The PDK used here is IHP SG13G2 with a modified .lib file: the timing, capacitance and power values were changed, while the .lef, .gds and wire RC files are unchanged. All results below are for the modified .lib, and differ from what the original PDK gives.

`config.mk`:
```
export PLATFORM = ihp-sg13g2
export DESIGN_NAME = fixed_point_divider
export DESIGN_NICKNAME = d
export VERILOG_FILES = /design/src/rtl/fxp_pkg.sv /design/src/rtl/fixed_point_divider.sv
export SDC_FILE = /design/constraint.sdc
export NUM_CORES = 1
export LEC_CHECK = 0
export BUFFER_PORTS_ARGS = -buffer_cell sg13g2_buf_2
export CAP_MARGIN = 25
export CORE_MARGIN = 24
export CORE_UTILIZATION = 35
export CTS_CLUSTER_SIZE = 7
export DETAILED_ROUTE_END_ITERATION = 10
export GPL_TIMING_DRIVEN = 0
export LIB_FILES = /design/modified/sg13g2_stdcell_typ_1p20V_25C.lib
export PLACE_DENSITY_LB_ADDON = 0.15
export REMOVE_ABC_BUFFERS = 1
export SETUP_SLACK_MARGIN = 0.15
export SYNTH_ARGS = -nofsm -noshare
export SYNTH_HDL_FRONTEND = slang
export SYNTH_SLANG_ARGS = --single-unit
export TNS_END_PERCENT = 10
```
`constraint.sdc`:
```
create_clock -name clk -period 6.6 [get_ports clk]
set_clock_uncertainty 0.15 [all_clocks]
set_input_delay 0.66 -clock clk [delete_from_list [all_inputs] [get_ports clk]]
set_output_delay 0.66 -clock clk [all_outputs]
set_load 0.03 [all_outputs]
```
`src/rtl/fxp_pkg.sv`:
```
// Shared fixed-point constants, divider state encoding and helpers.
package fxp_pkg;

  localparam int Q_WIDTH = 16;
  localparam logic [15:0] Q_MAX = 16'h7FFF;
  localparam logic [15:0] Q_MIN = 16'h8000;
  localparam int DIV_ITER = 32;

  typedef enum logic [1:0] {
    IDLE = 2'd0,
    DIV  = 2'd1,
    FIX  = 2'd2
  } state_t;

  // 17 bits so that |-32768| = 32768 is representable.
  function automatic logic [16:0] abs17(input logic signed [15:0] a);
    logic [16:0] ext;
    ext = {a[15], a};
    return a[15] ? (17'd0 - ext) : ext;
  endfunction

endpackage

```
`src/rtl/fixed_point_divider.sv`:
```
// Signed 16-bit fixed-point divider, iterative restoring division with one
// quotient bit per clock and saturating result.
module fixed_point_divider
  import fxp_pkg::*;
#(
  parameter int EXP_WIDTH_A        = 5,
  parameter int EXP_WIDTH_B        = 5,
  parameter int EXP_WIDTH_QUOTIENT = 5
) (
  input  logic        clk,
  input  logic        reset,
  input  logic        enable,
  input  logic [15:0] A,
  input  logic [15:0] B,
  output logic [15:0] quotient,
  output logic        done,
  output logic        busy,
  output logic        div_by_zero
);

  localparam int K = EXP_WIDTH_QUOTIENT - EXP_WIDTH_A + EXP_WIDTH_B;

  generate
    if (K < 0 || K > 15) begin : g_bad_k
      $error("fixed_point_divider: derived shift K out of range 0..15");
    end
  endgenerate

  state_t      state_q;
  logic [4:0]  count_q;
  logic [31:0] dividend_q;
  logic [16:0] divisor_q;
  logic [16:0] rem_q;
  logic [31:0] mag_q;
  logic        sign_q, a_neg_q, a_zero_q, b_zero_q;
  logic [15:0] quotient_q;
  logic        done_q, busy_q, dbz_q;

  logic [17:0] rem_shift_d;
  logic [17:0] diff_d;
  logic        sub_d;
  logic [16:0] rem_d;

  // One restoring step: bring in the next dividend bit, subtract when it fits.
  always_comb begin
    rem_shift_d = {rem_q, dividend_q[31]};
    diff_d      = rem_shift_d - {1'b0, divisor_q};
    sub_d       = ~diff_d[17];
    rem_d       = sub_d ? diff_d[16:0] : rem_shift_d[16:0];
  end

  always_ff @(posedge clk) begin
    if (reset) begin
      state_q    <= IDLE;
      count_q    <= '0;
      dividend_q <= '0;
      divisor_q  <= '0;
      rem_q      <= '0;
      mag_q      <= '0;
      sign_q     <= 1'b0;
      a_neg_q    <= 1'b0;
      a_zero_q   <= 1'b0;
      b_zero_q   <= 1'b0;
      quotient_q <= '0;
      done_q     <= 1'b0;
      busy_q     <= 1'b0;
      dbz_q      <= 1'b0;
    end else begin
      case (state_q)
        IDLE: begin
          done_q <= 1'b0;
          busy_q <= enable;
          if (enable) begin
            sign_q     <= A[15] ^ B[15];
            a_neg_q    <= A[15];
            a_zero_q   <= (A == 16'd0);
            b_zero_q   <= (B == 16'd0);
            dividend_q <= {15'd0, abs17(A)} << K;
            divisor_q  <= abs17(B);
            rem_q      <= '0;
            mag_q      <= '0;
            count_q    <= '0;
            state_q    <= DIV;
          end
        end
        DIV: begin
          dividend_q <= {dividend_q[30:0], 1'b0};
          rem_q      <= rem_d;
          mag_q      <= {mag_q[30:0], sub_d};
          count_q    <= count_q + 5'd1;
          if (count_q == 5'(DIV_ITER - 1)) state_q <= FIX;
        end
        FIX: begin
          done_q  <= 1'b1;
          busy_q  <= 1'b1;
          state_q <= IDLE;
          if (b_zero_q) begin
            quotient_q <= a_zero_q ? 16'd0 : (a_neg_q ? Q_MIN : Q_MAX);
            dbz_q      <= 1'b1;
          end else begin
            dbz_q <= 1'b0;
            if (!sign_q && mag_q > {16'd0, Q_MAX})
              quotient_q <= Q_MAX;
            else if (sign_q && mag_q > {16'd0, Q_MIN})
              quotient_q <= Q_MIN;
            else
              quotient_q <= sign_q ? (16'd0 - mag_q[15:0]) : mag_q[15:0];
          end
        end
        default: state_q <= IDLE;
      endcase
    end
  end

  assign quotient    = quotient_q;
  assign done        = done_q;
  assign busy        = busy_q;
  assign div_by_zero = dbz_q;

endmodule

```
`ihp-sg13g2_excerpts/config.mk`:
```
# Some lines of ihp-sg13g2/config.mk
# A value set with ?= is a default, which the design's own settings replace.
export DONT_USE_CELLS += \
sg13g2_lgcp_1 \
sg13g2_sighold \
sg13g2_slgcp_1 \
sg13g2_dfrbp_2
export MIN_ROUTING_LAYER    ?= Metal2
export MAX_ROUTING_LAYER    ?= Metal5
```
`ihp-sg13g2_excerpts/tech.lef`:
```
# Some lines of ihp-sg13g2/lef/sg13g2_tech.lef
LAYER Metal1
  TYPE ROUTING ;
  DIRECTION HORIZONTAL ;
  PITCH 0.42 ;
  WIDTH 0.16 ;
END Metal1
LAYER Metal2
  TYPE ROUTING ;
  DIRECTION VERTICAL ;
  PITCH 0.48 ;
  WIDTH 0.20 ;
END Metal2
LAYER Metal3
  TYPE ROUTING ;
  DIRECTION HORIZONTAL ;
  PITCH 0.42 ;
  WIDTH 0.20 ;
END Metal3
LAYER Metal4
  TYPE ROUTING ;
  DIRECTION VERTICAL ;
  PITCH 0.48 ;
  WIDTH 0.20 ;
END Metal4
LAYER Metal5
  TYPE ROUTING ;
  DIRECTION HORIZONTAL ;
  PITCH 0.42 ;
  WIDTH 0.20 ;
END Metal5
# Some lines of ihp-sg13g2/lef/sg13g2_stdcell.lef
SITE CoreSite
  CLASS CORE ;
  SIZE 0.48 BY 3.78 ;
END CoreSite
```
`ihp-sg13g2_excerpts/setRC.tcl`:
```
# Some lines of ihp-sg13g2/setRC.tcl
# Resistance in kohm and capacitance in pF, per um of wire. Final timing uses extracted values instead.
set_layer_rc -layer Metal2 -resistance 2.53519E-03 -capacitance 1.69121E-04
set_layer_rc -layer Metal3 -resistance 1.54329E-03 -capacitance 1.82832E-04
set_layer_rc -layer Metal4 -resistance 6.31424E-04 -capacitance 1.66454E-04
set_layer_rc -layer Metal5 -resistance 6.84051E-04 -capacitance 8.57431E-05
set_wire_rc -signal -resistance 2.07259E-03 -capacitance 1.73072E-04
set_wire_rc -clock -resistance 2.48603E-03 -capacitance 1.44812E-04
```
`ihp-sg13g2_excerpts/modified/cells.lib`:
```
/* modified .lib (not the original values) */
/* Excerpt of the modified library that the flow read. Cells: for some kinds of gate, the type with
   the most instances after synthesis of run 1. It also covers part of the worst setup path after
   synthesis of run 1. Some of that path's arcs have their delay table, with only the index points
   near the path's slews and loads. Where several tables fit an arc's edges, the slowest sets its
   delay; tables that set no delay on this path are left out. Further tables are examples, with
   their first few index points only. Other cells, attributes and tables are omitted. */
/* /design/modified/sg13g2_stdcell_typ_1p20V_25C.lib (modified) */
library (sg13g2_stdcell_typ_1p20V_25C) {
  delay_model : table_lookup;
  capacitive_load_unit (1,pf);
  leakage_power_unit : "1pW";
  time_unit : "1ns";
  voltage_unit : "1V";
  nom_voltage : 1.2;
  power_lut_template (POWER_7x7ds1) {
    variable_1 : input_transition_time;
    variable_2 : total_output_net_capacitance;
  }
  lu_table_template (TIMING_DELAY_7x7ds1) {
    variable_1 : input_net_transition;
    variable_2 : total_output_net_capacitance;
  }
  power_lut_template (passive_POWER_7x1ds1) {
    variable_1 : input_transition_time;
  }
  cell (sg13g2_a21oi_1) {
    area : 9.072;
    pin (Y) {
      direction : "output";
      function : "!((A1*A2)+B1)";
      timing () {
        related_pin : "A1";
        timing_sense : negative_unate;
        timing_type : combinational;
        cell_rise (TIMING_DELAY_7x7ds1) {
          index_1 ("0.0186, 0.0966");
          index_2 ("0.001, 0.0234");
          values ( \
            "0.0450338, 0.171555", \
            "0.0697419, 0.202716" \
          );
        }
      }
    }
    pin (A1) {
      direction : "input";
      capacitance : 0.00412907;
    }
    pin (A2) {
      direction : "input";
      capacitance : 0.0041778;
    }
    pin (B1) {
      direction : "input";
      capacitance : 0.00394326;
    }
  }
  cell (sg13g2_a22oi_1) {
    area : 10.8486;
    cell_leakage_power : 158.306;
    pin (Y) {
      direction : "output";
      function : "!((A1*A2)+(B1*B2))";
      internal_power () {
        related_pin : "B2";
        rise_power (POWER_7x7ds1) {
          index_1 ("0.0186, 0.0966, 0.174");
          index_2 ("0.001, 0.0234");
          values ( \
            "0.00309867, 0.00339127", \
            "0.00278157, 0.0031205", \
            "0.00284432, 0.00309726" \
          );
        }
      }
    }
    pin (A1) {
      direction : "input";
      capacitance : 0.00425195;
    }
    pin (A2) {
      direction : "input";
      capacitance : 0.0042411;
    }
    pin (B1) {
      direction : "input";
      capacitance : 0.00416188;
    }
    pin (B2) {
      direction : "input";
      capacitance : 0.00413108;
    }
  }
  cell (sg13g2_and2_1) {
    area : 9.072;
    cell_leakage_power : 224.304;
    pin (X) {
      direction : "output";
      function : "(A*B)";
      timing () {
        related_pin : "A";
        timing_sense : positive_unate;
        timing_type : combinational;
        cell_rise (TIMING_DELAY_7x7ds1) {
          index_1 ("0.0186, 0.0966, 0.174");
          index_2 ("0.001, 0.0234, 0.039");
          values ( \
            "0.0828719, 0.168853, 0.223481", \
            "0.123109, 0.210306, 0.26484", \
            "0.149514, 0.237744, 0.29256" \
          );
        }
      }
    }
    pin (A) {
      direction : "input";
      capacitance : 0.00274596;
    }
    pin (B) {
      direction : "input";
      capacitance : 0.00273901;
    }
  }
  cell (sg13g2_buf_1) {
    area : 7.2576;
    cell_leakage_power : 174.301;
    pin (X) {
      direction : "output";
      function : "A";
      timing () {
        related_pin : "A";
        timing_sense : positive_unate;
        timing_type : combinational;
        cell_rise (TIMING_DELAY_7x7ds1) {
          index_1 ("0.0186, 0.0966, 0.174");
          index_2 ("0.001, 0.0234, 0.039");
          values ( \
            "0.0685872, 0.159135, 0.21927", \
            "0.114505, 0.205935, 0.266167", \
            "0.143227, 0.235675, 0.295793" \
          );
        }
      }
    }
    pin (A) {
      direction : "input";
      capacitance : 0.00248973;
    }
  }
  cell (sg13g2_dfrbpq_1) {
    area : 48.9888;
    cell_leakage_power : 694.302;
    pin (Q) {
      direction : "output";
      function : "IQ";
      timing () {
        related_pin : "CLK";
        timing_sense : non_unate;
        timing_type : rising_edge;
        cell_rise (TIMING_DELAY_7x7ds1) {
          index_1 ("0.0186, 0.0966, 0.174");
          index_2 ("0.001, 0.0234, 0.039");
          values ( \
            "0.193827, 0.274729, 0.328441", \
            "0.240415, 0.32203, 0.375886", \
            "0.272244, 0.35371, 0.407552" \
          );
        }
      }
    }
    pin (CLK) {
      direction : "input";
      capacitance : 0.00379446;
      internal_power () {
        rise_power (passive_POWER_7x1ds1) {
          index_1 ("0.0186, 0.0966");
          values ( \
            "0.00784323, 0.00756895" \
          );
        }
      }
    }
    pin (D) {
      direction : "input";
      capacitance : 0.00194488;
    }
    pin (RESET_B) {
      direction : "input";
      capacitance : 0.00696872;
    }
    ff (IQ,IQN) {
      clear : "RESET_B'";
      clocked_on : "CLK";
      next_state : "D";
    }
  }
  cell (sg13g2_inv_1) {
    area : 5.4432;
    cell_leakage_power : 125.376;
    pin (Y) {
      direction : "output";
      function : "!(A)";
      timing () {
        related_pin : "A";
        timing_sense : negative_unate;
        timing_type : combinational;
        cell_rise (TIMING_DELAY_7x7ds1) {
          index_1 ("0.0186, 0.0966");
          index_2 ("0.001, 0.0234, 0.039");
          values ( \
            "0.0242663, 0.100178, 0.151202", \
            "0.0470034, 0.150307, 0.203364" \
          );
        }
      }
    }
    pin (A) {
      direction : "input";
      capacitance : 0.00309685;
    }
  }
  cell (sg13g2_mux2_1) {
    area : 18.144;
    cell_leakage_power : 285.753;
    pin (X) {
      direction : "output";
      function : "(!S*A0)+(S*A1)";
      timing () {
        related_pin : "A0";
        timing_sense : positive_unate;
        timing_type : combinational;
        cell_rise (TIMING_DELAY_7x7ds1) {
          index_1 ("0.0186, 0.0966, 0.174");
          index_2 ("0.001, 0.0234");
          values ( \
            "0.0902045, 0.170837", \
            "0.130753, 0.211765", \
            "0.158346, 0.240378" \
          );
        }
      }
    }
    pin (A0) {
      direction : "input";
      capacitance : 0.00261372;
    }
    pin (A1) {
      direction : "input";
      capacitance : 0.00271153;
    }
    pin (S) {
      direction : "input";
      capacitance : 0.00474729;
    }
  }
  cell (sg13g2_nand2_1) {
    area : 7.2576;
    cell_leakage_power : 79.6207;
    pin (Y) {
      direction : "output";
      function : "!(A*B)";
    }
    pin (A) {
      direction : "input";
      capacitance : 0.00331882;
    }
    pin (B) {
      direction : "input";
      capacitance : 0.00342484;
    }
  }
  cell (sg13g2_nand2b_1) {
    area : 9.072;
    pin (Y) {
      direction : "output";
      function : "!(!A_N*B)";
      timing () {
        related_pin : "B";
        timing_sense : negative_unate;
        timing_type : combinational;
        cell_fall (TIMING_DELAY_7x7ds1) {
          index_1 ("0.0186, 0.0966");
          index_2 ("0.001, 0.0234");
          values ( \
            "0.0469407, 0.164307", \
            "0.0758497, 0.208278" \
          );
        }
      }
    }
    pin (A_N) {
      direction : "input";
      capacitance : 0.00257851;
    }
    pin (B) {
      direction : "input";
      capacitance : 0.00347918;
    }
  }
  cell (sg13g2_nor2_1) {
    area : 7.2576;
    cell_leakage_power : 101.996;
    pin (Y) {
      direction : "output";
      function : "!(A+B)";
      internal_power () {
        related_pin : "B";
        rise_power (POWER_7x7ds1) {
          index_1 ("0.0186, 0.0966");
          index_2 ("0.001, 0.0234, 0.039");
          values ( \
            "0.0013741, 0.00163111, 0.00163265", \
            "0.00132278, 0.0014753, 0.00149715" \
          );
        }
      }
    }
    pin (A) {
      direction : "input";
      capacitance : 0.00331434;
    }
    pin (B) {
      direction : "input";
      capacitance : 0.00318178;
    }
  }
  cell (sg13g2_nor2b_1) {
    area : 9.072;
    pin (Y) {
      direction : "output";
      function : "!(A+!B_N)";
      timing () {
        related_pin : "B_N";
        timing_sense : positive_unate;
        timing_type : combinational;
        cell_rise (TIMING_DELAY_7x7ds1) {
          index_1 ("0.0966, 0.174");
          index_2 ("0.001, 0.0234, 0.039");
          values ( \
            "0.106483, 0.239355, 0.330327", \
            "0.128259, 0.261313, 0.352252" \
          );
        }
      }
    }
    pin (A) {
      direction : "input";
      capacitance : 0.00318659;
    }
    pin (B_N) {
      direction : "input";
      capacitance : 0.00246986;
    }
  }
  cell (sg13g2_o21ai_1) {
    area : 9.072;
    cell_leakage_power : 117.775;
    pin (Y) {
      direction : "output";
      function : "!((A1+A2)*B1)";
      timing () {
        related_pin : "A1";
        timing_sense : negative_unate;
        timing_type : combinational;
        cell_rise (TIMING_DELAY_7x7ds1) {
          index_1 ("0.0186, 0.0966");
          index_2 ("0.001, 0.0234, 0.039");
          values ( \
            "0.0608258, 0.203501, 0.301195", \
            "0.086767, 0.232989, 0.330942" \
          );
        }
      }
    }
    pin (A1) {
      direction : "input";
      capacitance : 0.00445045;
    }
    pin (A2) {
      direction : "input";
      capacitance : 0.00440959;
    }
    pin (B1) {
      direction : "input";
      capacitance : 0.00423671;
    }
  }
  cell (sg13g2_or3_1) {
    area : 12.7008;
    pin (X) {
      direction : "output";
      function : "(A+B+C)";
      timing () {
        related_pin : "C";
        timing_sense : positive_unate;
        timing_type : combinational;
        cell_fall (TIMING_DELAY_7x7ds1) {
          index_1 ("0.0186, 0.0966");
          index_2 ("0.001, 0.0234");
          values ( \
            "0.144179, 0.239821", \
            "0.18087, 0.277345" \
          );
        }
      }
    }
    pin (A) {
      direction : "input";
      capacitance : 0.0031909;
    }
    pin (B) {
      direction : "input";
      capacitance : 0.00310898;
    }
    pin (C) {
      direction : "input";
      capacitance : 0.00295579;
    }
  }
  cell (sg13g2_or4_1) {
    area : 14.5152;
    cell_leakage_power : 229.602;
    pin (X) {
      direction : "output";
      function : "(A+B+C+D)";
    }
    pin (A) {
      direction : "input";
      capacitance : 0.00318306;
    }
    pin (B) {
      direction : "input";
      capacitance : 0.00307149;
    }
    pin (C) {
      direction : "input";
      capacitance : 0.0030312;
    }
    pin (D) {
      direction : "input";
      capacitance : 0.00293022;
    }
  }
  cell (sg13g2_tiehi) {
    area : 7.2576;
    cell_leakage_power : 111.487;
    pin (L_HI) {
      direction : "output";
      function : "1";
    }
  }
  cell (sg13g2_xnor2_1) {
    area : 14.5152;
    cell_leakage_power : 202.558;
    pin (Y) {
      direction : "output";
      function : "!(A^B)";
      timing () {
        related_pin : "B";
        timing_sense : positive_unate;
        timing_type : combinational;
        when : "A";
        cell_rise (TIMING_DELAY_7x7ds1) {
          index_1 ("0.0186, 0.0966, 0.174");
          index_2 ("0.001, 0.0234");
          values ( \
            "0.0850899, 0.16862", \
            "0.125414, 0.210828", \
            "0.152099, 0.23863" \
          );
        }
      }
    }
    pin (A) {
      direction : "input";
      capacitance : 0.00573423;
    }
    pin (B) {
      direction : "input";
      capacitance : 0.00519008;
    }
  }
}
```
Results with the modified .lib:
# Use of the excerpt's cells after synthesis of run 1
[synth_cell_usage] cell_type="dfrbpq_1" count=122 total_area_um2=5976.6
[synth_cell_usage] cell_type="nor2_1" count=100 total_area_um2=725.8
[synth_cell_usage] cell_type="nand2_1" count=77 total_area_um2=558.8
[synth_cell_usage] cell_type="a22oi_1" count=70 total_area_um2=759.4
[synth_cell_usage] cell_type="inv_1" count=70 total_area_um2=381.0
[synth_cell_usage] cell_type="buf_1" count=54 total_area_um2=391.9
[synth_cell_usage] cell_type="a21oi_1" count=49 total_area_um2=444.5
[synth_cell_usage] cell_type="xnor2_1" count=37 total_area_um2=537.1
[synth_cell_usage] cell_type="o21ai_1" count=36 total_area_um2=326.6
[synth_cell_usage] cell_type="nand2b_1" count=26 total_area_um2=235.9
[synth_cell_usage] cell_type="nor2b_1" count=22 total_area_um2=199.6
[synth_cell_usage] cell_type="or4_1" count=18 total_area_um2=261.3
[synth_cell_usage] cell_type="and2_1" count=12 total_area_um2=108.9
[synth_cell_usage] cell_type="or3_1" count=3 total_area_um2=38.1
[synth_cell_usage] cell_type="mux2_1" count=1 total_area_um2=18.1
[synth_cell_usage] cell_type="tiehi" count=1 total_area_um2=7.3
[synth_cell_usage] cell_type="other types (16)" count=164 total_area_um2=1925.1
[synth_cell_usage] cell_type="all cells" count=862 total_area_um2=12895.9

# Cell delays on the worst setup path before layout of run 1
# No wires, ideal clock.
[synth_launch] path_type="input port to flip-flop" port_arrival_ns=0.6600
[synth_arcs] cell_type="nor4_1" pins="A->Y" edges="fall->rise" input_slew_ns=0.0000 output_load_pF=0.0058 cell_delay_ns=0.1683
[synth_arcs] cell_type="nor2b_1" pins="B_N->Y" edges="rise->rise" input_slew_ns=0.1590 output_load_pF=0.0062 cell_delay_ns=0.1551
[synth_arcs] cell_type="nand2b_1" pins="B->Y" edges="rise->fall" input_slew_ns=0.0719 output_load_pF=0.0088 cell_delay_ns=0.1114
[synth_arcs] cell_type="or4_1" pins="D->X" edges="fall->fall" input_slew_ns=0.0855 output_load_pF=0.0103 cell_delay_ns=0.2547
[synth_arcs] cell_type="or3_1" pins="C->X" edges="fall->fall" input_slew_ns=0.0836 output_load_pF=0.0103 cell_delay_ns=0.2147
[synth_arcs] cell_type="or3_1" pins="C->X" edges="fall->fall" input_slew_ns=0.0721 output_load_pF=0.0105 cell_delay_ns=0.2103
[synth_arcs] cell_type="nand2_1" pins="B->Y" edges="fall->rise" input_slew_ns=0.0729 output_load_pF=0.0052 cell_delay_ns=0.0728
[synth_arcs] cell_type="xnor2_1" pins="B->Y" edges="rise->rise" input_slew_ns=0.0757 output_load_pF=0.0036 cell_delay_ns=0.1243
[synth_arcs] cell_type="nand2_1" pins="B->Y" edges="rise->fall" input_slew_ns=0.0901 output_load_pF=0.0042 cell_delay_ns=0.0898
[synth_arcs] cell_type="a21oi_1" pins="A1->Y" edges="fall->rise" input_slew_ns=0.0821 output_load_pF=0.0019 cell_delay_ns=0.0706
[synth_path_end] arrival_ns=2.1320 t_required_ns=6.2875 path_slack_ns=4.1555

Results with the modified .lib:
==> run metrics, run 1 <==
result of the run=complete, but fails checks; violated checks=max-fanout violations; Final Util=43.5%; die height=240 µm; setup-violating endpoint count in the final report=0; synth top area cells=dfrbpq_1 46%, a22oi_1 5.9%, nor2_1 5.6%; via-per-instance ratio=5.63; Antenna Nets Post-Route=0; Initial Util=35.6%; RSZ-0062 raised after global routing=false; register-to-register setup slack=3.14 ns; antenna violations before repair=0; number of max-fanout violations in the final report=1; Maximum Capacitance Violations=0; count of instances resized after the clock tree is built=0; pin count of the biggest net entering global routing=17; most area-hungry cell type in the Yosys netlist=dfrbpq_1; area enclosed by the die boundary=57600 µm²; synthesis-to-finish area growth=22.0%; synthesized instance count=862; internal power component=1.59 mW; register bit total from synthesis=122; DR DRC count=0; Post-CTS Hold Buffers=0; per-cell routed wire length=23.4 µm; Net Switching=0.462 mW; Total Nets Final=1125; number of warnings printed during yosys synthesis=1; total negative setup slack=0 ns; number of core rows=50; sequential element share of the synthesized area=46.3%; clock network fraction of total power=55.3%; fraction of the cycle the final worst path needs=52.4%; initial detailed-routing violation count=176; Antenna Diode Count=0; worst supply voltage drop on vdd=0.00279 V; Port-buffer cells=53; area of the core=36200 µm²; overall power after layout=2.05 mW; final-report max-slew violation count=0; endpoint of the lowest-slack register-to-register path=rem_q[1]; Metal3 wirelength from detailed routing=12200 µm; master cell of the clock root buffer=buf_8; CP Capture Type=register; most repeated cell in the gate-level netlist after synthesis=dfrbpq_1; leading post-synthesis cells by instance count=122 x dfrbpq_1, 100 x nor2_1, 77 x nand2_1, 70 x a22oi_1, 70 x inv_1; global-route usage over all layers=5.89%; Synth Flop Type=dfrbpq_1; number of buffers inserted during clock tree synthesis=49; Hold Path Sink=quotient[5]; post-DP HPWL=19300 µm; wire length of the first global-routing pass=40100 µm; setup bufs post-CTS=0; Metal2 layer wirelength in the final routing=13000 µm; Die Width=240 µm; Crit Path Max Fanout=8; minimum clock period after layout=3.46 ns; average footprint of a synthesized cell=15.0 µm²; share of cells above drive strength 1=10.1%; Tapcell Cnt=0; area share of the largest cell type after synthesis=46.3%; Clk Latency, worst-skew pair=0.56 ns; count of final hold-check violations=0; clock tree from TritonCTS=built; clock input transition at the sequential cells of the worst setup and hold paths=0.04 ns; startpoint type of the worst setup path=register; global route total overflow=0; Vias=6164; worst reg-to-reg path cell count=13; worst endpoint required time=6.84 ns; IO Count=54; final weighted congestion in routability-driven placement=0.515; sequential group share of total power=36.1%; Power per Cell Area=130 nW/µm²; uppermost signal routing layer after detailed routing=Metal5; number of H-tree levels=5; launching point of the worst reg2reg path=dividend_q[31]; CTS sink count=122; Critical Path AT=3.69 ns; f_max=0.289 GHz; total length of routed Metal4 wires=331 µm; Distinct cells, synth=32; category of the critical setup timing path=register to register; pin slew with the least headroom to its limit=0.550 ns; area of the mapped netlist=12900 µm²; Longest Clk Path Bufs=3; hold_sp=quotient[5]; vias in the first global route=6381; instance count along the most critical hold path=2; Sw Ratio=22.5%; combinational power share=8.6%; total detailed-routing wirelength=25600 µm; Min-Delay Path Class=register to register; normalized max-slew margin=78.1%; Detailed Routing Iterations Pass 1=4; cell leakage power=2490 nW
## placed cells by master (no fill, tap or decap), drive strengths merged, types with 8 or more instances in the layout
| master | count |
|---|---|
| nor3 | 42 |
| inv | 70 |
| nand2 | 77 |
| or4 | 18 |
| a22oi | 70 |
| nor2 | 100 |
| nand3b | 11 |
| dfrbpq | 122 |
| nor4 | 15 |
| xnor2 | 37 |
| nor2b | 23 |
| a221oi | 18 |
| o21ai | 36 |
| nand2b | 26 |
| tiehi | 122 |
| buf | 178 |
| nand4 | 11 |
| a21oi | 49 |
| a21o | 8 |
| and2 | 12 |
| xor2 | 14 |
| nand3 | 24 |
## sequential cells by signal, summed over array words and instances (netlist names)
register and count:
sign_q 1, a_zero_q 1, rem_q 17, state_q 2
a_neg_q 1, dividend_q 27, div_by_zero 1, divisor_q 16
count_q 5, done 1, mag_q 32, quotient 16
busy 1, b_zero_q 1
## worst max-delay path by stage
stage                         startpoint  slack (ns)  cells past startpoint        end
after floorplan           dividend_q[31]        3.32                     10  rem_q[14]
after global placement             reset        1.61                      6   rem_q[9]
after detailed placement  dividend_q[31]        3.15                     13   rem_q[1]
after CTS                 dividend_q[31]        3.15                     13   rem_q[1]
after global routing      dividend_q[31]        2.85                     13   rem_q[1]
final                     dividend_q[31]        3.14                     13   rem_q[1]
## power by group through the flow
stage | Combinational [mW] | Sequential, mW | Clock, mW
2_1_floorplan | 0.115 | 0.749 | 0
3_3_place_gp | 0.159 | 0.753 | 0
3_5_place_dp | 0.177 | 0.750 | 0
4_1_cts | 0.178 | 0.741 | 1.15
5_1_grt | 0.199 | 0.743 | 1.19
6_report | 0.177 | 0.741 | 1.13
## cells by family (layout without fill, tap and decap cells)
logic type             count (synthesis)  after routing  synth area share (%)
multiplexers                           1              1                 0.141
AO/OA/AOI/OAI                        181            181                  14.7
AND/OR/NAND/NOR                      369            369                  25.3
flip-flops                           122            122                  46.3
other                                  1            122                0.0563
XOR/XNOR                              51             51                  5.74
buffers and inverters                137            248                  7.75
## layer usage
metal,up-vias,global-route usage (%)
Metal3,42,10.3
Metal5,-,0
Metal1,3397,-
Metal2,2723,13.6
Metal4,2,0
## worst max-delay path: stages (launching register included)
cell	delay, ns
dfrbpq_1	0.29
nand2b_1	0.15
a221oi_1	0.21
or4_1	0.21
nand3_1	0.26
a221oi_1	0.30
or4_1	0.23
nand4_1	0.14
nand4_1	0.10
buf_1	0.26
buf_1	0.32
buf_1	0.34
or4_1	0.21
nand4_1	0.12
## area by class of cell
| class | instances | area, µm² |
|---|---|---|
| flip-flops and latches | 122 | 5980 |
| tie cells | 122 | 885 |
| inverters | 70 | 381 |
| fillers | 2244 | 20500 |
| repair buffers | 123 | 989 |
| clock buffers | 55 | 1590 |
| multi-input cells | 602 | 5910 |
## per-stage QoR
stage                     cells  setup WS, ns  hold WS [ns]  instance area (µm²)
after floorplan             916          3.32         0.186                13200
after global placement      969          1.61         0.200                13600
after detailed placement   1039          3.15         0.207                14100
after CTS                  1094          3.15         0.191                15700
after global routing       1094          2.85         0.197                15700
final                      1094          3.14         0.217                15700
Power figures use the tool's default switching activity.
==> inputs of run 2 (changes only) <==
Settings changed: ABC_AREA set to 1.
Clock period 6.6 ns to 3 ns, I/O delays scaled along.
Results with the modified .lib:
==> run 2 against run 1 <==
The flow finishes with violations (max-fanout violations, negative setup slack). Worst setup slack worse by 3.3 ns. Global-route usage up 0.42 points. Combinational power rose to 14 times the previous value. Register-to-register slack worse by 3.3 ns. Count of clock-buffer cells in the layout unchanged. Sequential share of layout area down 1.5 points. Via count up 0.24%. Area after synthesis down 3.2%. Critical endpoint is now rem_q[2]. Largest power group is now combinational cells.
==> run metrics, run 2 <==
worst hold-check slack=0.0373 ns (-0.180 ns); Min-Delay Path Class=primary input to register; clock input transition at the sequential cells of the worst setup and hold paths=0.04 ns (about the same); largest registers in the final layout=mag_q x32, dividend_q x27, rem_q x17; Metal2 layer wirelength in the final routing=14100 µm (+8.2%); area enclosed by the die boundary=56100 µm² (-2.6%); total length of routed Metal4 wires=475 µm (+44%); commonest non-fill, non-tap cells in the layout=174 x nor2_1, 122 x tiehi, 118 x dfrbpq_1; number of max-fanout violations in the final report=1 (unchanged); final worst-path setup slack=-0.110 ns (-3.25 ns); most area-hungry cell type in the Yosys netlist=dfrbpq_1; number of buffers inserted during clock tree synthesis=49 (unchanged); synth top area cells=dfrbpq_1 48%, nor2_1 10%, a22oi_1 7.3%; area of the core=34900 µm² (-3.5%); result of the run=complete, but fails checks; global route total overflow=0 (unchanged); DR DRC count=0 (unchanged); Total Nets Final=1173 (+4.3%); CP Capture Type=register; flip-flop count of the largest register, all copies and words added=32 (unchanged); CTS sink count=122 (unchanged); pin slew with the least headroom to its limit=0.350 ns (-0.200 ns); average footprint of a synthesized cell=15.0 µm² (+0.27%); Synth Flop Type=dfrbpq_1; die height=237 µm (-1.3%); clock tree from TritonCTS=built; Die Width=237 µm (-1.3%); category of the critical setup timing path=register to register; leading cell type in the layout, fill and taps excluded=nor2_1; fraction of the cycle the final worst path needs=104% (+51 points); register bit total from synthesis=122 (unchanged); setup-violating endpoint count in the final report=1 (+1); initial detailed-routing violation count=232 (+32%); minimum clock period after layout=3.11 ns (-0.346 ns); area of the mapped netlist=12500 µm² (-3.2%); Crit Path Max Fanout=3 (-5); master cell of the clock root buffer=buf_8; sequential element share of the synthesized area=47.9% (+1.5 points); register name with the most flops=mag_q; worst endpoint required time=3.25 ns (-3.59 ns); global-route usage over all layers=6.31% (+0.42 points); most repeated cell in the gate-level netlist after synthesis=nor2_1; Longest Clk Path Bufs=3 (unchanged); Antenna Nets Post-Route=0 (unchanged); Detailed Routing Iterations Pass 1=4 (unchanged); Distinct cells, synth=32 (unchanged); total detailed-routing wirelength=26400 µm (+3.2%); vias in the first global route=6489 (+1.7%); wire length of the first global-routing pass=41000 µm (+2.4%); overall power after layout=6.87 mW (+230%); total negative setup slack=-0.110 ns (-0.110 ns); Antenna Diode Count=0 (unchanged); f_max=0.322 GHz (+11%); startpoint type of the worst setup path=register; synthesized instance count=832 (-3.5%); number of H-tree levels=5 (unchanged); pin count of the biggest net entering global routing=17 (unchanged); post-DP HPWL=19300 µm (+0.29%); share of cells above drive strength 1=16.5% (+6.4 points); IO Count=54 (unchanged); Tapcell Cnt=0 (unchanged); Clk Latency, worst-skew pair=0.56 ns (about the same); number of core rows=49 (-2.0%); leading post-synthesis cells by instance count=174 x nor2_1, 122 x dfrbpq_1, 84 x a22oi_1, 65 x inv_1, 59 x a21oi_1; area share of the largest cell type after synthesis=47.9% (+1.5 points); synthesis-to-finish area growth=31.4%; Metal3 wirelength from detailed routing=11900 µm (-3.0%); Initial Util=35.7% (+0.093 points); Critical Path AT=3.36 ns (-0.33 ns); Maximum Capacitance Violations=0 (unchanged); cell leakage power=2280 nW (-8.6%); RSZ-0062 raised after global routing=true; violated checks=max-fanout violations, negative setup slack; antenna violations before repair=0 (unchanged); worst supply voltage drop on vdd=0.0151 V (+440%); Vias=6179 (+0.24%); final weighted congestion in routability-driven placement=0.488 (-5.4%); count of final hold-check violations=0 (unchanged); number of warnings printed during yosys synthesis=1 (unchanged); Port-buffer cells=53 (unchanged); final-report max-slew violation count=0 (unchanged); per-cell routed wire length=23.1 µm (-1.2%); via-per-instance ratio=5.41 (-4.0%); normalized max-slew margin=86.0% (+8.0 points); Power per Cell Area=419 nW/µm² (+220%)
[run 2: cell types whose count changed in the layout (fill, tap and decap cells not counted), moves of 12 or more]
cell	delta
or4_1	-18
nand2_1	-34
a221oi_1	-14
and2_1	-12
nor2b_2	+15
nand3_1	-20
o21ai_1	+14
nand2_2	+13
nor2_1	+74
a22oi_1	+14
nor3_1	-25
dlygate4sd3_1	+34
[run 2: critical path: stages (launching register included)]
cell and delay (ns):
dfrbpq_2 0.24, inv_4 0.04, nor2_2 0.04, o21ai_1 0.13, buf_1 0.15, buf_1 0.12, buf_1 0.11, buf_1 0.09
buf_1 0.10, buf_1 0.10, buf_1 0.10, buf_1 0.10, buf_1 0.10, buf_1 0.11, buf_1 0.11, buf_1 0.10
buf_1 0.10, buf_1 0.09, buf_1 0.10, buf_1 0.10, buf_1 0.10, buf_1 0.11, buf_1 0.12, xnor2_1 0.13
a21oi_1 0.10, a22oi_1 0.08, nor2_1 0.05
[run 2: logic make-up after synthesis]
group / after synthesis / share of synthesized area, %
and+or+nand+nor: 335 / 22.5
AOI/OAI and AO/OA: 211 / 17.3
DFF: 122 / 47.9
buffers and inverters: 117 / 6.93
xor gates and xnor gates: 46 / 5.35
other: 1 / 0.0582
[run 2: worst paths after layout]
kind,from,endpoint,slack (ns),cells past startpoint
worst max-delay path,divisor_q[0],rem_q[2],-0.11,26
worst min register to register,count_q[4],count_q[4],0.21,2
worst min-delay path,A[8],dividend_q[13],0.04,5
worst max register to register,divisor_q[0],rem_q[2],-0.11,26
[run 2: what timing repair did]
| action | in CTS | in global routing |
|---|---|---|
| pin swaps | 2 | 5 |
| hold buffers | 34 | 0 |
| endpoints found under the setup margin | 38 | 48 |
| setup buffers | 20 | 3 |
| hold endpoints to repair | 32 | 0 |
| gates cloned | 0 | 0 |
| gates resized for setup | 16 | 26 |
[run 2: through the flow]
stage	area, µm²	cells	setup WS, ns	utilization [%]
after global placement	13400	958	-3.39	38.3
after global routing	16400	1142	-0.285	46.9
after CTS	16300	1139	0.138	46.5
after floorplan	12900	905	-1.16	-
final	16400	1142	-0.110	46.9
after detailed placement	13900	1030	-0.834	39.8
[run 2: layout make-up]
type                            instances  area [µm²]
Tie cell                              122         885
Inverter                               69         406
Multi-Input combinational cell        592        5670
Timing Repair Buffer                  182        1870
Fill cell                            2133       18500
Clock buffer                           55        1590
Sequential cell                       122        5980
[run 2: power by group]
group / switching, mW / internal [mW] / total, mW
combinational: 1.49 / 1.03 / 2.51
clock: 0.726 / 1.76 / 2.49
sequential: 0.107 / 1.76 / 1.87
total: 2.32 / 4.55 / 6.87
[run 2: per-layer routing]
metal	vias to the layer above	part of all wire, %	global-route usage [%]
Metal1	3378	-	-
Metal2	2742	53	14.8
Metal3	59	45	10.7
Metal4	0	1.8	0.157
Metal5	-	0	0
==> inputs of run 3 (changes only) <==
Settings changed: GPL_TIMING_DRIVEN 0 to unset.
Results with the modified .lib:
==> run 3 against run 2 <==
The run ends with max-fanout violations unresolved. Cell area is 1.9% lower. Worst setup slack improved by 0.38 ns. Non-clock buffer count decreased by 27. Critical path depth fell by 3. Combinational power is 14% lower. Power shrank 5.1%. Sequential share of layout area is 0.68 points higher. Die area unchanged.
==> run metrics, run 3 (same netlist as run 2, synthesis figures left out) <==
Antenna Nets Post-Route=0 (unchanged); launching point of the worst reg2reg path=dividend_q[31]; placed cell count=1028 (-0.19%); cell chain of the critical path=nor2_2, o21ai_1, a21oi_2, nor2b_2, nor3_2, nor3_2, nor2b_2, nor3_2, nor2b_2, nor3_2, nor2b_2, nor3_2, nor2b_2, nor2b_2, nor2b_2, nor2b_2, nor3_1, nor2_2, buf_8, buf_8, a21oi_2, a22oi_1, nor2_1; Filler cells=2129 (-0.19%); register name with the most flops=mag_q; worst stage delay on the critical path=0.28 ns (+0.04 ns); worst endpoint required time=3.25 ns (about the same); die height=237 µm (unchanged); IO Count=54 (unchanged); cell leakage power=2320 nW (+1.6%); master cell of the clock root buffer=buf_8; total detailed-routing wirelength=24100 µm (-8.6%); combinational power share=33.3% (-3.3 points); f_max=0.366 GHz (+14%); vias in the first global route=6373 (-1.8%); Critical Path Slowest Stage Cell=dfrbpq_1; worst hold-check slack=0.00952 ns (-0.0278 ns); CTS sink count=122 (unchanged); Min-Delay Path Class=primary input to register; total negative setup slack=0 ns (+0.110 ns); final-report max-slew violation count=0 (unchanged); internal power component=4.35 mW (-4.4%); minimum clock period after layout=2.73 ns (-0.379 ns); setup-violating endpoint count in the final report=0 (-1); post-route insts no fill=1115 (-2.4%); number of max-fanout violations in the final report=1 (unchanged); global route total overflow=0 (unchanged); number of buffers inserted during clock tree synthesis=49 (unchanged); number of core rows=49 (unchanged); worst supply voltage drop on vdd=0.00782 V (-48%); clock input transition at the sequential cells of the worst setup and hold paths=0.04 ns (about the same); RSZ-0062 raised after global routing=true; clock tree from TritonCTS=built; Antenna Diode Count=0 (unchanged); normalized max-slew margin=81.6% (-4.4 points); Initial Util=35.7% (unchanged); Longest Clk Path Bufs=3 (unchanged); violated checks=max-fanout violations; largest registers in the final layout=mag_q x32, dividend_q x27, rem_q x17; via-per-instance ratio=5.36 (-0.86%); total length of routed Metal4 wires=180 µm (-62%); area enclosed by the die boundary=56100 µm² (unchanged); placed instance area=14000 µm² (+0.39%); Tapcell Cnt=0 (unchanged); worst reg-to-reg path cell count=23 (-12%); area used by sequential logic in the layout=5980 µm² (-0.12%); Metal2 layer wirelength in the final routing=13400 µm (-4.9%); count of final hold-check violations=0 (unchanged); result of the run=complete, but fails checks; initial detailed-routing violation count=231 (-0.43%); crit-path most repeated cell=nor2b_2; dominant delay contributor by cell family on the critical path=simple AND/OR/NAND/NOR gates; sequential group share of total power=28.6% (+1.4 points); Setup Slack @ Placement=0.251 ns (+1.09 ns); share of cells above drive strength 1=15.4% (-1.1 points); CP Buf/Inv Count=2 (-90%); wire length of the first global-routing pass=38900 µm (-5.2%); number of H-tree levels=5 (unchanged); synthesis-to-finish area growth=28.8%; leading cell type in the layout, fill and taps excluded=nor2_1; setup bufs post-CTS=0 (-100%); instance count along the most critical hold path=3 (-2); area of the core=34900 µm² (unchanged); final weighted congestion in routability-driven placement=0.489 (+0.35%); Port-buffer cells=53 (unchanged); antenna violations before repair=0 (unchanged); Critical Path AT=2.98 ns (-0.38 ns); per-cell routed wire length=21.6 µm (-6.4%); Metal3 wirelength from detailed routing=10600 µm (-11%); fraction of the cycle the final worst path needs=91.0% (-13 points); startpoint type of the worst setup path=register; CP Capture Type=register; clock network fraction of total power=38.1% (+1.8 points); Vias=5981 (-3.2%); final worst-path setup slack=0.269 ns (+0.379 ns); hold_sp=reset; commonest non-fill, non-tap cells in the layout=174 x nor2_1, 122 x dfrbpq_1, 122 x tiehi; register-to-register setup slack=0.27 ns (+0.38 ns); Detailed Routing Iterations Pass 1=4 (unchanged); Die Width=237 µm (unchanged); Final Util=46.0% (-0.91 points); global-route usage over all layers=5.90% (-0.41 points); Sw Ratio=33.3% (-0.50 points); pin count of the biggest net entering global routing=17 (unchanged); DR DRC count=0 (unchanged); post-DP HPWL=18100 µm (-6.3%); pin slew with the least headroom to its limit=0.461 ns (+0.111 ns); Maximum Capacitance Violations=0 (unchanged); overall power after layout=6.52 mW (-5.1%); Crit Path Max Fanout=8 (+5); Total Nets Final=1146 (-2.3%); summed area of non-filler cells in the final layout=16100 µm² (-1.9%); Net Switching=2.17 mW (-6.5%); Clk Latency, worst-skew pair=0.56 ns (about the same); Power per Cell Area=406 nW/µm² (-3.2%); Worst setup startpoint=dividend_q[31]; flip-flop count of the largest register, all copies and words added=32 (unchanged); area used by multi-input combinational logic=5650 µm² (-0.35%); stages on the worst setup path=23 (-12%); category of the critical setup timing path=register to register
run 3: changes by cell type in the layout (fill, tap and decap cells not counted), sizes merged:
cell / before / now
buf: 203 / 178
dlygate4sd3: 34 / 32
run 3: what timing repair did:
item / CTS / global route
hold buffers: 34 / 0
resized for setup: 0 / 4
hold endpoints to repair: 30 / 0
setup endpoints to repair: 0 / 21
run 3: worst paths after layout:
check,endpoint
hold / removal,rem_q[0]
setup / recovery,rem_q[10]
setup reg to reg,rem_q[10]
hold reg to reg,count_q[4]
run 3: power by group through the flow:
stage / registers (mW) / clock network (mW) / logic [mW]
floorplan: 1.87 / 0 / 1.49
global placement: 1.89 / 0 / 2.14
detailed placement: 1.89 / 0 / 2.14
CTS: 1.87 / 2.52 / 2.19
global route: 1.88 / 2.61 / 2.41
finish: 1.86 / 2.49 / 2.17
run 3: metal layers:
metal | up-vias | share of wire, % | global-route usage [%]
Metal1 | 3335 | - | -
Metal2 | 2602 | 55 | 14.3
Metal3 | 44 | 44 | 9.73
Metal5 | - | 0 | 0
Metal4 | 0 | 0.75 | 0
run 3: cell type report:
| type | instances | area share, % |
|---|---|---|
| Clock buffer | 55 | 9.89 |
| Sequential cell | 122 | 37.2 |
| Tie cell | 122 | 5.51 |
| Multi-Input combinational cell | 592 | 35.1 |
| Timing Repair Buffer | 155 | 9.83 |
| Inverter | 69 | 2.49 |
run 3: worst reg2reg max path: stages, from the launching register on:
cell and delay, ns:
dfrbpq_1 0.28, nor2_2 0.08, o21ai_1 0.18, a21oi_2 0.11, nor2b_2 0.08, nor3_2 0.05
nor3_2 0.11, nor2b_2 0.07, nor3_2 0.10, nor2b_2 0.06, nor3_2 0.10, nor2b_2 0.06
nor3_2 0.08, nor2b_2 0.06, nor2b_2 0.05, nor2b_2 0.05, nor2b_2 0.07, nor3_1 0.07
nor2_2 0.23, buf_8 0.22, buf_8 0.13, a21oi_2 0.05, a22oi_1 0.08, nor2_1 0.04
